`config.mk`:
```
export PLATFORM = asap7
export DESIGN_NAME = reg_file_access_ctrl_flat
export DESIGN_NICKNAME = d
export VERILOG_FILES = /design/src/rtl/reg_file_access_ctrl_if.sv /design/src/rtl/reg_file_access_ctrl.sv /design/src/flat_wrapper.sv
export SDC_FILE = /design/constraint.sdc
export NUM_CORES = 1
export LEC_CHECK = 0
export BUFFER_PORTS_ARGS = -buffer_cell BUFx2_ASAP7_75t_R
export CELL_PAD_IN_SITES_DETAIL_PLACEMENT = 2
export CELL_PAD_IN_SITES_GLOBAL_PLACEMENT = 2
export CORE_MARGIN = 2
export CORE_UTILIZATION = 34
export CORNER = BC
export CTS_BUF_LIST = BUFx4_ASAP7_75t_R BUFx8_ASAP7_75t_R
export DETAILED_ROUTE_END_ITERATION = 8
export PLACE_DENSITY = 0.78
export SETUP_SLACK_MARGIN = 10.0
export SLEW_MARGIN = 20
export SYNTH_ARGS = -nofsm -noshare
export SYNTH_HDL_FRONTEND = slang
export SYNTH_SLANG_ARGS = --single-unit
```
`constraint.sdc`:
```
# times in ps, capacitances in fF
create_clock -name clk_i -period 240 [get_ports clk_i]
set_input_delay 48 -clock clk_i [delete_from_list [all_inputs] [get_ports clk_i]]
set_output_delay 48 -clock clk_i [all_outputs]
set_load 0.5 [all_outputs]
```
`src/rtl/reg_file_access_ctrl_if.sv`:
```
// Bus bundle between the register-file access controller and its neighbours.
// Carries the start/status pair, the register-file ports and the dump/load streams.
// master = controller side; slave = register file plus debug/test bus side.
interface reg_file_access_ctrl_if #(
  parameter int AW = 5,
  parameter int DW = 32
);
  // operation control and status
  logic          start;
  logic          mode;
  logic          busy;
  logic          done;
  // register file read ports (data is registered, one cycle after address)
  logic [AW-1:0] rd_addr1;
  logic [AW-1:0] rd_addr2;
  logic [DW-1:0] rd_dat1;
  logic [DW-1:0] rd_dat2;
  // register file write port
  logic [AW-1:0] wr_idx;
  logic [DW-1:0] wr_dat;
  logic          wr_en;
  // dump stream out
  logic          out_vld;
  logic          out_rdy;
  logic [DW-1:0] out_dat;
  logic [AW-1:0] out_idx;
  // load stream in
  logic          in_vld;
  logic          in_rdy;
  logic [DW-1:0] in_dat;

  modport master (
    input  start, mode, rd_dat1, rd_dat2, out_rdy, in_vld, in_dat,
    output busy, done, rd_addr1, rd_addr2, wr_idx, wr_dat, wr_en,
           out_vld, out_dat, out_idx, in_rdy
  );

  modport slave (
    output start, mode, rd_dat1, rd_dat2, out_rdy, in_vld, in_dat,
    input  busy, done, rd_addr1, rd_addr2, wr_idx, wr_dat, wr_en,
           out_vld, out_dat, out_idx, in_rdy
  );
endinterface

```
`src/rtl/reg_file_access_ctrl.sv`:
```
// Walks the register file: dump streams (index, value) pairs out, load writes a word stream to 0..NREGS-1.
// Latency: dump 4 cycles per register pair minimum; load writes one cycle after each accepted word.
// Backpressure: dump holds out_dat/out_idx stable while out_rdy is low; load accepts one word per cycle.
module reg_file_access_ctrl #(
  parameter int NREGS = 32,
  parameter int AW    = 5,
  parameter int DW    = 32
) (
  input  logic                   clk_i,
  input  logic                   rst_ni,
  reg_file_access_ctrl_if.master bus
);

  typedef enum logic [2:0] {
    S_IDLE,
    S_RD_ISSUE,
    S_RD_LATCH,
    S_EMIT0,
    S_EMIT1,
    S_LOAD,
    S_DONE
  } state_t;

  localparam logic [AW-1:0] LAST_IDX = AW'(NREGS - 1);

  state_t        state_q, state_d;
  logic [AW-1:0] k_q, k_d;
  logic [DW-1:0] buf0_q, buf0_d;
  logic [DW-1:0] buf1_q, buf1_d;

  logic          busy_q, busy_d;
  logic          done_q, done_d;
  logic [AW-1:0] rd_addr1_q, rd_addr1_d;
  logic [AW-1:0] rd_addr2_q, rd_addr2_d;
  logic [AW-1:0] wr_idx_q, wr_idx_d;
  logic [DW-1:0] wr_dat_q, wr_dat_d;
  logic          wr_en_q, wr_en_d;
  logic          out_vld_q, out_vld_d;
  logic [DW-1:0] out_dat_q, out_dat_d;
  logic [AW-1:0] out_idx_q, out_idx_d;

  logic          out_hs;
  logic          in_hs;

  // out_vld_q is only ever high in the EMIT states, so it qualifies the dump handshake
  assign out_hs = out_vld_q && bus.out_rdy;
  assign in_hs  = (state_q == S_LOAD) && bus.in_vld;

  // State, walk index, pair buffers and every registered output
  always_ff @(posedge clk_i or negedge rst_ni) begin
    if (!rst_ni) begin
      state_q    <= S_IDLE;
      k_q        <= '0;
      buf0_q     <= '0;
      buf1_q     <= '0;
      busy_q     <= 1'b0;
      done_q     <= 1'b0;
      rd_addr1_q <= '0;
      rd_addr2_q <= '0;
      wr_idx_q   <= '0;
      wr_dat_q   <= '0;
      wr_en_q    <= 1'b0;
      out_vld_q  <= 1'b0;
      out_dat_q  <= '0;
      out_idx_q  <= '0;
    end else begin
      state_q    <= state_d;
      k_q        <= k_d;
      buf0_q     <= buf0_d;
      buf1_q     <= buf1_d;
      busy_q     <= busy_d;
      done_q     <= done_d;
      rd_addr1_q <= rd_addr1_d;
      rd_addr2_q <= rd_addr2_d;
      wr_idx_q   <= wr_idx_d;
      wr_dat_q   <= wr_dat_d;
      wr_en_q    <= wr_en_d;
      out_vld_q  <= out_vld_d;
      out_dat_q  <= out_dat_d;
      out_idx_q  <= out_idx_d;
    end
  end

  // Next state, index advance and capture of the read pair
  always_comb begin
    state_d = state_q;
    k_d     = k_q;
    buf0_d  = buf0_q;
    buf1_d  = buf1_q;
    unique case (state_q)
      S_IDLE: begin
        if (bus.start) begin
          k_d     = '0;
          state_d = bus.mode ? S_LOAD : S_RD_ISSUE;
        end
      end
      S_RD_ISSUE: state_d = S_RD_LATCH;
      S_RD_LATCH: begin
        buf0_d  = bus.rd_dat1;
        buf1_d  = bus.rd_dat2;
        state_d = S_EMIT0;
      end
      S_EMIT0: begin
        if (out_hs) state_d = S_EMIT1;
      end
      S_EMIT1: begin
        if (out_hs) begin
          if ((k_q + AW'(1)) == LAST_IDX) begin
            state_d = S_DONE;
          end else begin
            k_d     = k_q + AW'(2);
            state_d = S_RD_ISSUE;
          end
        end
      end
      S_LOAD: begin
        if (in_hs) begin
          if (k_q == LAST_IDX) state_d = S_DONE;
          else                 k_d = k_q + AW'(1);
        end
      end
      S_DONE:  state_d = S_IDLE;
      default: state_d = S_IDLE;
    endcase
  end

  // Output values for the coming cycle, derived from the state being entered
  always_comb begin
    busy_d     = (state_d != S_IDLE);
    done_d     = (state_d == S_DONE);
    rd_addr1_d = '0;
    rd_addr2_d = '0;
    out_vld_d  = 1'b0;
    out_dat_d  = '0;
    out_idx_d  = '0;
    if (state_d == S_RD_ISSUE) begin
      rd_addr1_d = k_d;
      rd_addr2_d = k_d + AW'(1);
    end
    if (state_d == S_EMIT0) begin
      out_vld_d = 1'b1;
      out_dat_d = buf0_d;
      out_idx_d = k_d;
    end
    if (state_d == S_EMIT1) begin
      out_vld_d = 1'b1;
      out_dat_d = buf1_d;
      out_idx_d = k_d + AW'(1);
    end
    // an accepted load word becomes a write in the following cycle
    wr_en_d  = in_hs;
    wr_idx_d = in_hs ? k_q : '0;
    wr_dat_d = in_hs ? bus.in_dat : '0;
  end

  assign bus.busy     = busy_q;
  assign bus.done     = done_q;
  assign bus.rd_addr1 = rd_addr1_q;
  assign bus.rd_addr2 = rd_addr2_q;
  assign bus.wr_idx   = wr_idx_q;
  assign bus.wr_dat   = wr_dat_q;
  assign bus.wr_en    = wr_en_q;
  assign bus.out_vld  = out_vld_q;
  assign bus.out_dat  = out_dat_q;
  assign bus.out_idx  = out_idx_q;
  assign bus.in_rdy   = (state_q == S_LOAD);

endmodule

```
`src/flat_wrapper.sv`:
```
// flat-port wrapper written by rule: the top's interface ports become plain ports
module reg_file_access_ctrl_flat 
#(
  parameter int NREGS = 32,
  parameter int AW    = 5,
  parameter int DW    = 32
)
  (clk_i, rst_ni, bus_start, bus_mode, bus_rd_dat1, bus_rd_dat2, bus_out_rdy, bus_in_vld, bus_in_dat, bus_busy, bus_done, bus_rd_addr1, bus_rd_addr2, bus_wr_idx, bus_wr_dat, bus_wr_en, bus_out_vld, bus_out_dat, bus_out_idx, bus_in_rdy);
  reg_file_access_ctrl_if #(.AW(AW), .DW(DW)) bus_i ();
  input  logic clk_i;
  input  logic rst_ni;
  input wire logic [$bits(bus_i.start)-1:0] bus_start;
  input wire logic [$bits(bus_i.mode)-1:0] bus_mode;
  input wire logic [$bits(bus_i.rd_dat1)-1:0] bus_rd_dat1;
  input wire logic [$bits(bus_i.rd_dat2)-1:0] bus_rd_dat2;
  input wire logic [$bits(bus_i.out_rdy)-1:0] bus_out_rdy;
  input wire logic [$bits(bus_i.in_vld)-1:0] bus_in_vld;
  input wire logic [$bits(bus_i.in_dat)-1:0] bus_in_dat;
  output wire logic [$bits(bus_i.busy)-1:0] bus_busy;
  output wire logic [$bits(bus_i.done)-1:0] bus_done;
  output wire logic [$bits(bus_i.rd_addr1)-1:0] bus_rd_addr1;
  output wire logic [$bits(bus_i.rd_addr2)-1:0] bus_rd_addr2;
  output wire logic [$bits(bus_i.wr_idx)-1:0] bus_wr_idx;
  output wire logic [$bits(bus_i.wr_dat)-1:0] bus_wr_dat;
  output wire logic [$bits(bus_i.wr_en)-1:0] bus_wr_en;
  output wire logic [$bits(bus_i.out_vld)-1:0] bus_out_vld;
  output wire logic [$bits(bus_i.out_dat)-1:0] bus_out_dat;
  output wire logic [$bits(bus_i.out_idx)-1:0] bus_out_idx;
  output wire logic [$bits(bus_i.in_rdy)-1:0] bus_in_rdy;
  assign bus_i.start = bus_start;
  assign bus_i.mode = bus_mode;
  assign bus_i.rd_dat1 = bus_rd_dat1;
  assign bus_i.rd_dat2 = bus_rd_dat2;
  assign bus_i.out_rdy = bus_out_rdy;
  assign bus_i.in_vld = bus_in_vld;
  assign bus_i.in_dat = bus_in_dat;
  assign bus_busy = bus_i.busy;
  assign bus_done = bus_i.done;
  assign bus_rd_addr1 = bus_i.rd_addr1;
  assign bus_rd_addr2 = bus_i.rd_addr2;
  assign bus_wr_idx = bus_i.wr_idx;
  assign bus_wr_dat = bus_i.wr_dat;
  assign bus_wr_en = bus_i.wr_en;
  assign bus_out_vld = bus_i.out_vld;
  assign bus_out_dat = bus_i.out_dat;
  assign bus_out_idx = bus_i.out_idx;
  assign bus_in_rdy = bus_i.in_rdy;
  reg_file_access_ctrl #(.NREGS(NREGS), .AW(AW), .DW(DW)) u_core (.clk_i(clk_i), .rst_ni(rst_ni), .bus(bus_i));
endmodule
```
==> results of run 1 <==
flip-flops by register name, indices dropped and copies added, names as in the netlist, 3 cells and up:
| signal | count |
|---|---|
| u_core.buf0_q | 32 |
| u_core.bus.rd_addr1 | 5 |
| u_core.bus.out_idx | 5 |
| u_core.bus.wr_dat | 32 |
| u_core.k_q | 5 |
| u_core.buf1_q | 32 |
| u_core.bus.wr_idx | 5 |
| u_core.state_q | 3 |
| u_core.bus.out_dat | 32 |
| u_core.bus.rd_addr2 | 5 |
layout by cell type, fill, tap and decap left out, drive strengths merged:
master     count
AND3          12
NOR3           1
DFFASRHQN    160
AOI221         2
AND5           2
OR2            2
INV          112
OA211          4
OAI21          3
OA22           1
OA21          71
AND2          51
NOR2           6
AOI211         1
NAND2         72
AO222          1
AO32           1
TIEHI        160
CKINVDC        1
OR4            2
OR5            1
AOI21          2
AO21          12
NAND3          1
BUF          352
AO22          35
OR3            9
AOI22          2
AO221          4
AND4           4
metal layers:
layer / vias to the layer above / part of all wire (%)
M1: 2703 / -
M2: 4137 / 34
M3: 344 / 51
M4: 138 / 7.9
M5: 0 / 6.5
M6: 0 / 0
M7: - / 0
cell families after synthesis:
family	synth area share, %
AO/OA/AOI/OAI	16.0
AND/OR/NAND/NOR	15.1
flip-flops	61.2
other	0.0441
buffers and inverters	7.74
worst max-delay path, cell delays in order, from the launching register on:
cell and delay, ps:
DFFASRHQNx1 50, OR4x1 38, OA211x2 26, OR4x1 37, BUFx6f 17, OR3x1 22
OA211x2 24, NOR2x1 8
stage by stage:
step                hold WS [ps]  cell area (µm²)  util [%]  setup TNS [ps]
global placement            44.9              125      43.8               0
global route              -0.945              137      48.3           -52.2
finish                      3.71              137      48.3          -0.460
floorplan                   31.1              106         -               0
detailed placement          45.3              125      43.8           -12.5
CTS                       0.0387              134      47.0               0
path summary, 6_finish.rpt:
path                                        startpoint                               to  slack [ps]  depth (start not counted)
max                            u_core.k_q[1]$_DFF_PN0_  u_core.bus.out_idx[3]$_DFF_PN0_        -0.5                          7
min                                    bus_rd_dat1[28]      u_core.buf0_q[28]$_DFF_PN0_           4                          2
max reg2reg                    u_core.k_q[1]$_DFF_PN0_  u_core.bus.out_idx[3]$_DFF_PN0_        -0.5                          7
min reg2reg                u_core.buf1_q[10]$_DFF_PN0_      u_core.buf1_q[10]$_DFF_PN0_          45                          2
max in group asynchronous                       rst_ni       u_core.buf1_q[3]$_DFF_PN0_         137                          4
min in group asynchronous                       rst_ni      u_core.buf0_q[20]$_DFF_PN0_          17                          3
repair_timing:
item | CTS | global route
hold buffers | 41 | 40
hold endpoints to repair | 49 | 40
setup endpoints to repair | 47 | 49
setup buffers | 13 | 4
pin swaps | 11 | 11
gates resized for setup | 13 | 8
gates cloned | 1 | 1
power groups by stage:
stage / Clock [mW] / Sequential (mW) / Combinational (mW)
2_1_floorplan: 0 / 1.57 / 1.42
3_3_place_gp: 0 / 1.58 / 1.84
3_5_place_dp: 0 / 1.58 / 1.85
4_1_cts: 0.815 / 1.56 / 1.96
5_1_grt: 0.843 / 1.57 / 2.12
6_report: 0.802 / 1.56 / 2.01
cell type report:
type                       count  area [µm²]
clock buffer                  21        3.53
clock inverter                11        1.18
fill                        1833         147
inverter                     102        4.62
multi-input combinational    302        31.1
sequential                   160        60.7
tap                          124        3.62
tie                          160        7.00
timing repair buffer         331        25.8
==> run metrics, run 1 <==
status=finished, violations left; failing checks=setup timing; relative slew slack=69.7%; CTS tree=built; synth cell count leaders=160 x DFFASRHQNx1, 97 x INVx1, 72 x NAND2x1, 71 x OA21x2, 51 x AND2x2; PnR Total Power=4.37 mW; Rows=62; Final Max Tran Viols=0; count of final hold-check violations=0; Clk pin slew, worst setup/hold paths=15 ps; GRT Total Usage=7.45%; Yosys top cell area share=61.2%; Starting Density=34.8%; synth top area cells=DFFASRHQNx1 61%, OA21x2 7.3%, NAND2x1 6.4%; first-pass GRT wire length=4.06 mm; DR vias=7322; CTS root buf=BUFx4; Cells after Synth=601; top_reg_cell synth=DFFASRHQNx1; Horiz. Die Dim=21.1 µm; Data required, critical path=284 ps; Clock Tree Buf Depth=2; Arr. time, crit path=284 ps; cts bufs inserted=17; Worst setup EP type=flip-flop; DR iter-0 viols=140; Avg WL per Cell=2.34 µm; GRT M4 Usage=2.96%; # diodes=0; Yosys Warn Count=1; gr busiest metal=M3; minimum clock period=240 ps; GRT M3 Usage=15.8%; Seq pwr share=35.6%; grt M2 use=14.3%; Clk pwr share=18.4%; H-tree Lvls=4; Die Ht=21.1 µm; ANT nets after route=0; RSZ-0062 raised after global routing=yes; M2 WL=972 µm; syn_area_per_cell=0.165 µm²; Worst Tran Pin Value=97.1 ps; leak pwr=64.6 nW; worst skew pair latency=61 ps; Ports=191; routed vias/inst=6.05; core region area=285 µm²; die area=444 µm²; post-route setup slack=-0.460 ps; DR WL M4=225 µm; Sinks on Clock Net=160; fmax=4.16 GHz; vias in the first global route=7035; Post-synth ARST share=100%; IO buf count=190; GP Congestion=0.549; Final #Nets=1176; max-cap viol count=0; setup violators final=1; area grow syn2layout=38.6%; final wirelength=2.84 mm; Int Pwr=2.85 mW; Peak VDD IR=9420 µV; Logic pwr share=46.0%; M3 Wirelength=1.46 mm; post-synth cell types=39; sw frac=34.6%; hpwl dp=1.98 mm; pre-CTS setup slack=-3.95 ps; sequential area share after synthesis=61.2%; final worst-path cycle share=100%; Placed Cells=1079; TritonRoute pass-1 iters=4; power density over cell area=31800 mW/mm²; share of cells above drive strength 1=47.5%; CP Class=reg -> reg; largest area contributor in the netlist=DFFASRHQNx1; Layout Skew=5.18 ps; largest net degree at the start of global routing=39; Remaining Overflow, GRT=0; top-count cell post-synth=DFFASRHQNx1; Hold Crit Class=in -> reg; mapped cell area=99.1 µm²; drt drc=0; #FFs+latches synth=160; final non-filler cell total=1211; startpoint types=flip-flop; Switch Pwr=1.51 mW; Crit Path Max Fanout=4
(Power assumes the default switching activity.)
==> run 2, diff against run 1 <==
SETUP_SLACK_MARGIN = not set   (was 10.0)
==> run metrics, run 2 (synthesized netlist as in run 1, its figures left out) <==
status=finished, violations left; failing checks=setup timing; IO buf count=190 (unchanged); Horiz. Die Dim=21.1 µm (unchanged); routed vias/inst=6.05 (+0.13%); leak pwr=64.9 nW (+0.50%); cts bufs inserted=17 (unchanged); Rows=62 (unchanged); Sinks on Clock Net=160 (unchanged); pre-CTS setup slack=1.03 ps (+4.99 ps); max-cap viol count=0 (unchanged); worst skew pair latency=60 ps (about the same); Hold Crit Class=in -> reg; Peak VDD IR=9120 µV (-3.2%); RSZ-0062 raised after global routing=yes; final worst-path cycle share=102% (+1.6 points); Final Max Tran Viols=0 (unchanged); GRT Total Usage=7.50% (+0.056 points); share of cells above drive strength 1=46.5% (-0.96 points); Die Ht=21.1 µm (unchanged); Data required, critical path=283 ps (about the same); Placed Cells=1085 (+0.56%); vias in the first global route=7087 (+0.74%); DR vias=7259 (-0.86%); area of the multi-input gates=31.1 µm² (+0.19%); Hold Path End=u_core.buf1_q[14]$_DFF_PN0_; H-tree Lvls=4 (unchanged); setup violators final=3 (+2); Reg2Reg Setup Slack=-4 ps (-4 ps); CTS root buf=BUFx4; most frequent cells in the layout=253 x BUFx2, 160 x DFFASRHQNx1, 160 x TIEHIx1; minimum clock period=244 ps (+3.95 ps); final non-filler cell total=1199 (-0.99%); number of cells on the worst hold path=2 (unchanged); RR Endpoint=u_core.bus.out_idx[3]$_DFF_PN0_; Worst Tran Pin Value=109 ps (+11.7 ps); worst reg2reg path depth=8 (+1); Avg WL per Cell=2.37 µm (+1.1%); DR iter-0 viols=187 (+34%); fmax=4.09 GHz (-1.6%); final wirelength=2.84 mm (+0.14%); Hold WS=3.96 ps (+0.249 ps); M3 Wirelength=1.44 mm (-1.4%); Remaining Overflow, GRT=0 (unchanged); ANT nets after route=0 (unchanged); M2 WL=987 µm (+1.5%); CP Class=reg -> reg; register area=60.7 µm² (unchanged); Worst setup EP type=flip-flop; Ports=191 (unchanged); relative slew slack=66.0% (-3.6 points); startpoint types=flip-flop; largest net degree at the start of global routing=38 (-2.6%); first-pass GRT wire length=4.11 mm (+1.3%); core region area=285 µm² (unchanged); Clk pin slew, worst setup/hold paths=14 ps (about the same); die area=444 µm² (unchanged); TritonRoute pass-1 iters=4 (unchanged); count of final hold-check violations=0 (unchanged); FILL cells=1855 (+1.2%); Clock Tree Buf Depth=2 (unchanged); area grow syn2layout=37.9%; max layer used=M5; CTS tree=built; post-route setup slack=-4.41 ps (-3.95 ps); hold_sp=bus_rd_dat2[14]; Arr. time, crit path=288 ps (+3 ps); Layout Skew=5.40 ps (+0.221 ps); hpwl dp=1.99 mm (+0.11%); # diodes=0 (unchanged); worst r2r src=u_core.k_q[3]$_DFF_PN0_; most common cell after layout, fill and taps aside=BUFx2; power density over cell area=31700 mW/mm² (-0.24%); Crit Path Max Fanout=4 (unchanged); drt drc=0 (unchanged); GP Congestion=0.570 (+3.7%); Starting Density=34.8% (unchanged); Final #Nets=1166 (-0.85%); DR WL M4=224 µm (-0.44%)
## run 2: timing repair
action                                 in CTS  in global routing
endpoints found under the hold margin      38                 30
cloned                                      1                  0
pin swaps                                   9                  9
hold buffers                               35                 30
setup buffers                              14                  4
resized for setup                           8                  8
setup endpoints to repair                  13                 38
## run 2: critical path, stage by stage (launching register included)
cell and delay (ps):
DFFASRHQNx1 50, OR4x1 39, NOR2x1 17, AOI21x1 9
OR4x1 38, BUFx6f 18, OR3x1 22, OA211x2 25
NOR2x1 9
## run 2: worst max-delay path by stage
| stage | startpoint | to | slack (ps) | depth (start not counted) |
|---|---|---|---|---|
| 2_1_floorplan | u_core.state_q[2]$_DFF_PN0_ | u_core.bus.out_idx[3]$_DFF_PN0_ | 1 | 12 |
| 3_3_place_gp | bus_out_rdy | u_core.bus.out_idx[3]$_DFF_PN0_ | 5 | 8 |
| 3_5_place_dp | u_core.k_q[1]$_DFF_PN0_ | u_core.bus.out_idx[3]$_DFF_PN0_ | 1 | 9 |
| 4_1_cts | u_core.state_q[2]$_DFF_PN0_ | u_core.bus.out_idx[4]$_DFF_PN0_ | -0.3 | 9 |
| 6_report | u_core.k_q[3]$_DFF_PN0_ | u_core.bus.out_idx[3]$_DFF_PN0_ | -4 | 8 |
| 5_1_grt | u_core.state_q[1]$_DFF_PN0_ | u_core.bus.out_idx[4]$_DFF_PN0_ | -8 | 10 |
## run 2: final cells by class
type	instances	area share, %
sequential	160	44.4
multi-input combinational	303	22.8
timing repair buffer	320	18.7
tie	160	5.12
inverter	102	3.42
tap	124	2.65
clock buffer	20	2.40
clock inverter	10	0.576
## run 2: routing by layer
layer | global-route usage [%] | up-vias
M7 | 0 | -
M6 | 0 | 0
M5 | 3.41 | 0
M4 | 2.78 | 145
M3 | 15.7 | 361
M2 | 14.8 | 4069
M1 | - | 2684
## run 2: where the power goes
part	switching [mW]	internal, mW
Clock	0.377	0.372
Combinational	0.986	1.05
Sequential	0.145	1.41
Total	1.51	2.83
## run 2: per-stage QoR
stage                     utilization, %  TNS (ps)  cell area, µm²  power [mW]
after CTS                           47.0    -0.286             134        4.30
after floorplan                        -         0             106        2.99
after detailed placement            44.1         0             126        3.45
final                               48.0     -7.11             137        4.33
after global placement              44.1         0             126        3.43
after global routing                48.0     -89.9             137        4.49
==> run 3, diff against run 2 <==
RECOVER_POWER = 100   (was not set)
==> run metrics, run 3 (synthesized netlist as in run 1, its figures left out) <==
status=finished, violations left; failing checks=setup timing; Data required, critical path=283 ps (about the same); Arr. time, crit path=288 ps (about the same); hpwl dp=1.99 mm (unchanged); Area after DPL=126 µm² (unchanged); RSZ-0062 raised after global routing=yes; Clock Tree Buf Depth=2 (unchanged); Worst Tran Pin Value=131 ps (+22.2 ps); fmax=4.09 GHz (about the same); Top Family by Delay on Critical Path=simple AND/OR/NAND/NOR gates; largest net degree at the start of global routing=38 (unchanged); GP Congestion=0.570 (unchanged); Clk pin slew, worst setup/hold paths=14 ps (about the same); DR vias=7275 (+0.22%); leak pwr=64.1 nW (-1.3%); Rows=62 (unchanged); Layout Skew=5.40 ps (+0.000370 ps); GRT Total Usage=7.50% (unchanged); Peak VDD IR=9120 µV (about the same); final wirelength=2.85 mm (about the same); setup violators final=4 (+1); count of final hold-check violations=0 (unchanged); most common cell after layout, fill and taps aside=BUFx2; startpoint types=flip-flop; Starting Density=34.8% (unchanged); H-tree Lvls=4 (unchanged); relative slew slack=59.1% (-6.9 points); M2 WL=986 µm (-0.10%); Sinks on Clock Net=160 (unchanged); first-pass GRT wire length=4.11 mm (unchanged); cells along the critical path=OR4x1 -> NOR2x1 -> AOI21x1 -> OR4x1 -> BUFx6f -> OR3x1 -> OA211x2 -> NOR2x1; Remaining Overflow, GRT=0 (unchanged); max-cap viol count=0 (unchanged); Worst path slowest cell=DFFASRHQNx1; Die Ht=21.1 µm (unchanged); FILL cells=1865 (+0.54%); # diodes=0 (unchanged); cts bufs inserted=17 (unchanged); TritonRoute pass-1 iters=4 (unchanged); IO buf count=190 (unchanged); Ports=191 (unchanged); Design Area, Final=136 µm² (-0.41%); CP bufs+invs=1 (unchanged); Crit Path Max Fanout=4 (unchanged); DR iter-0 viols=187 (unchanged); Horiz. Die Dim=21.1 µm (unchanged); M3 Wirelength=1.44 mm (about the same); area grow syn2layout=37.3%; ANT nets after route=0 (unchanged); most frequent cells in the layout=268 x BUFx2, 160 x DFFASRHQNx1, 160 x TIEHIx1; Final #Nets=1166 (unchanged); die area=444 µm² (unchanged); final worst-path cycle share=102% (about the same); Hold Crit Class=in -> reg; Avg WL per Cell=2.37 µm (about the same); power density over cell area=31700 mW/mm² (about the same); vias in the first global route=7087 (unchanged); share of cells above drive strength 1=46.4% (-0.093 points); Worst Setup SP=u_core.k_q[3]$_DFF_PN0_; worst skew pair latency=60 ps (about the same); drt drc=0 (unchanged); CTS root buf=BUFx4; DR WL M4=225 µm (+0.45%); Worst setup EP type=flip-flop; CTS tree=built; CP Class=reg -> reg; worst r2r src=u_core.k_q[3]$_DFF_PN0_; core region area=285 µm² (unchanged); hold_sp=bus_rd_dat2[14]; post-route setup slack=-4.65 ps (-0.234 ps); pre-CTS setup slack=1.03 ps (unchanged); minimum clock period=245 ps (+0.234 ps); Final Max Tran Viols=0 (unchanged); routed vias/inst=6.07 (+0.22%); Crit path largest cell delay=50 ps (about the same)
[run 3: final cells by class]
class	instances	area, µm²	share of cell area, %
clock buffers	20	3.28	2.41
clock inverters	10	0.787	0.578
inverters	102	4.68	3.44
multi-input cells	303	31.1	22.8
flip-flops and latches	160	60.7	44.6
well taps	124	3.62	2.66
tie cells	160	7.00	5.14
repair buffers	320	25.0	18.4
[run 3: through the flow]
stage                     power [mW]  cells  utilization [%]  TNS (ps)  hold slack, ps
final                           4.32   1199             47.8     -9.58            3.95
after global routing            4.47   1199             47.8      -101          -0.571
after CTS                       4.30   1165             47.0    -0.286           0.469
after detailed placement        3.45   1085             44.1         0            45.4
after global placement          3.43   1085             44.1         0            45.0
after floorplan                 2.99    760                -         0            31.1
[run 3: metal layers]
metal | GRT usage, % | share of wire, % | vias up
M5 | 3.41 | 6.9 | 0
M3 | 15.7 | 51 | 361
M6 | 0 | 0 | 0
M4 | 2.78 | 7.9 | 145
M1 | - | - | 2684
M7 | 0 | 0 | -
M2 | 14.8 | 35 | 4085
[run 3: timing repair]
item	in CTS	in global routing
hold buffers	35	30
hold endpoints to repair	38	30
pin swaps	9	9
gates resized for setup	8	8
gates cloned	1	0
setup buffers	14	4
setup endpoints to repair	13	38
[run 3: power breakdown]
group | total, mW | internal (mW) | leakage, nW | switching, mW
clock network | 0.749 | 0.372 | 3.37 | 0.377
registers | 1.55 | 1.41 | 18.0 | 0.145
logic | 2.02 | 1.03 | 42.7 | 0.985
[run 3: worst paths after layout]
check,endpoint,slack (ps),cells after the start
max,u_core.bus.out_idx[3]$_DFF_PN0_,-5,8
min reg2reg,u_core.buf1_q[10]$_DFF_PN0_,46,2
max in group asynchronous,u_core.buf0_q[22]$_DFF_PN0_,126,3
max reg2reg,u_core.bus.out_idx[3]$_DFF_PN0_,-5,8
min,u_core.buf1_q[14]$_DFF_PN0_,4,2
min in group asynchronous,u_core.bus.wr_idx[4]$_DFF_PN0_,17,2
[run 3: worst register-to-register path: stages (launching register included)]
cell and delay (ps):
DFFASRHQNx1 50, OR4x1 39, NOR2x1 17, AOI21x1 10
OR4x1 38, BUFx6f 18, OR3x1 22, OA211x2 25
NOR2x1 9
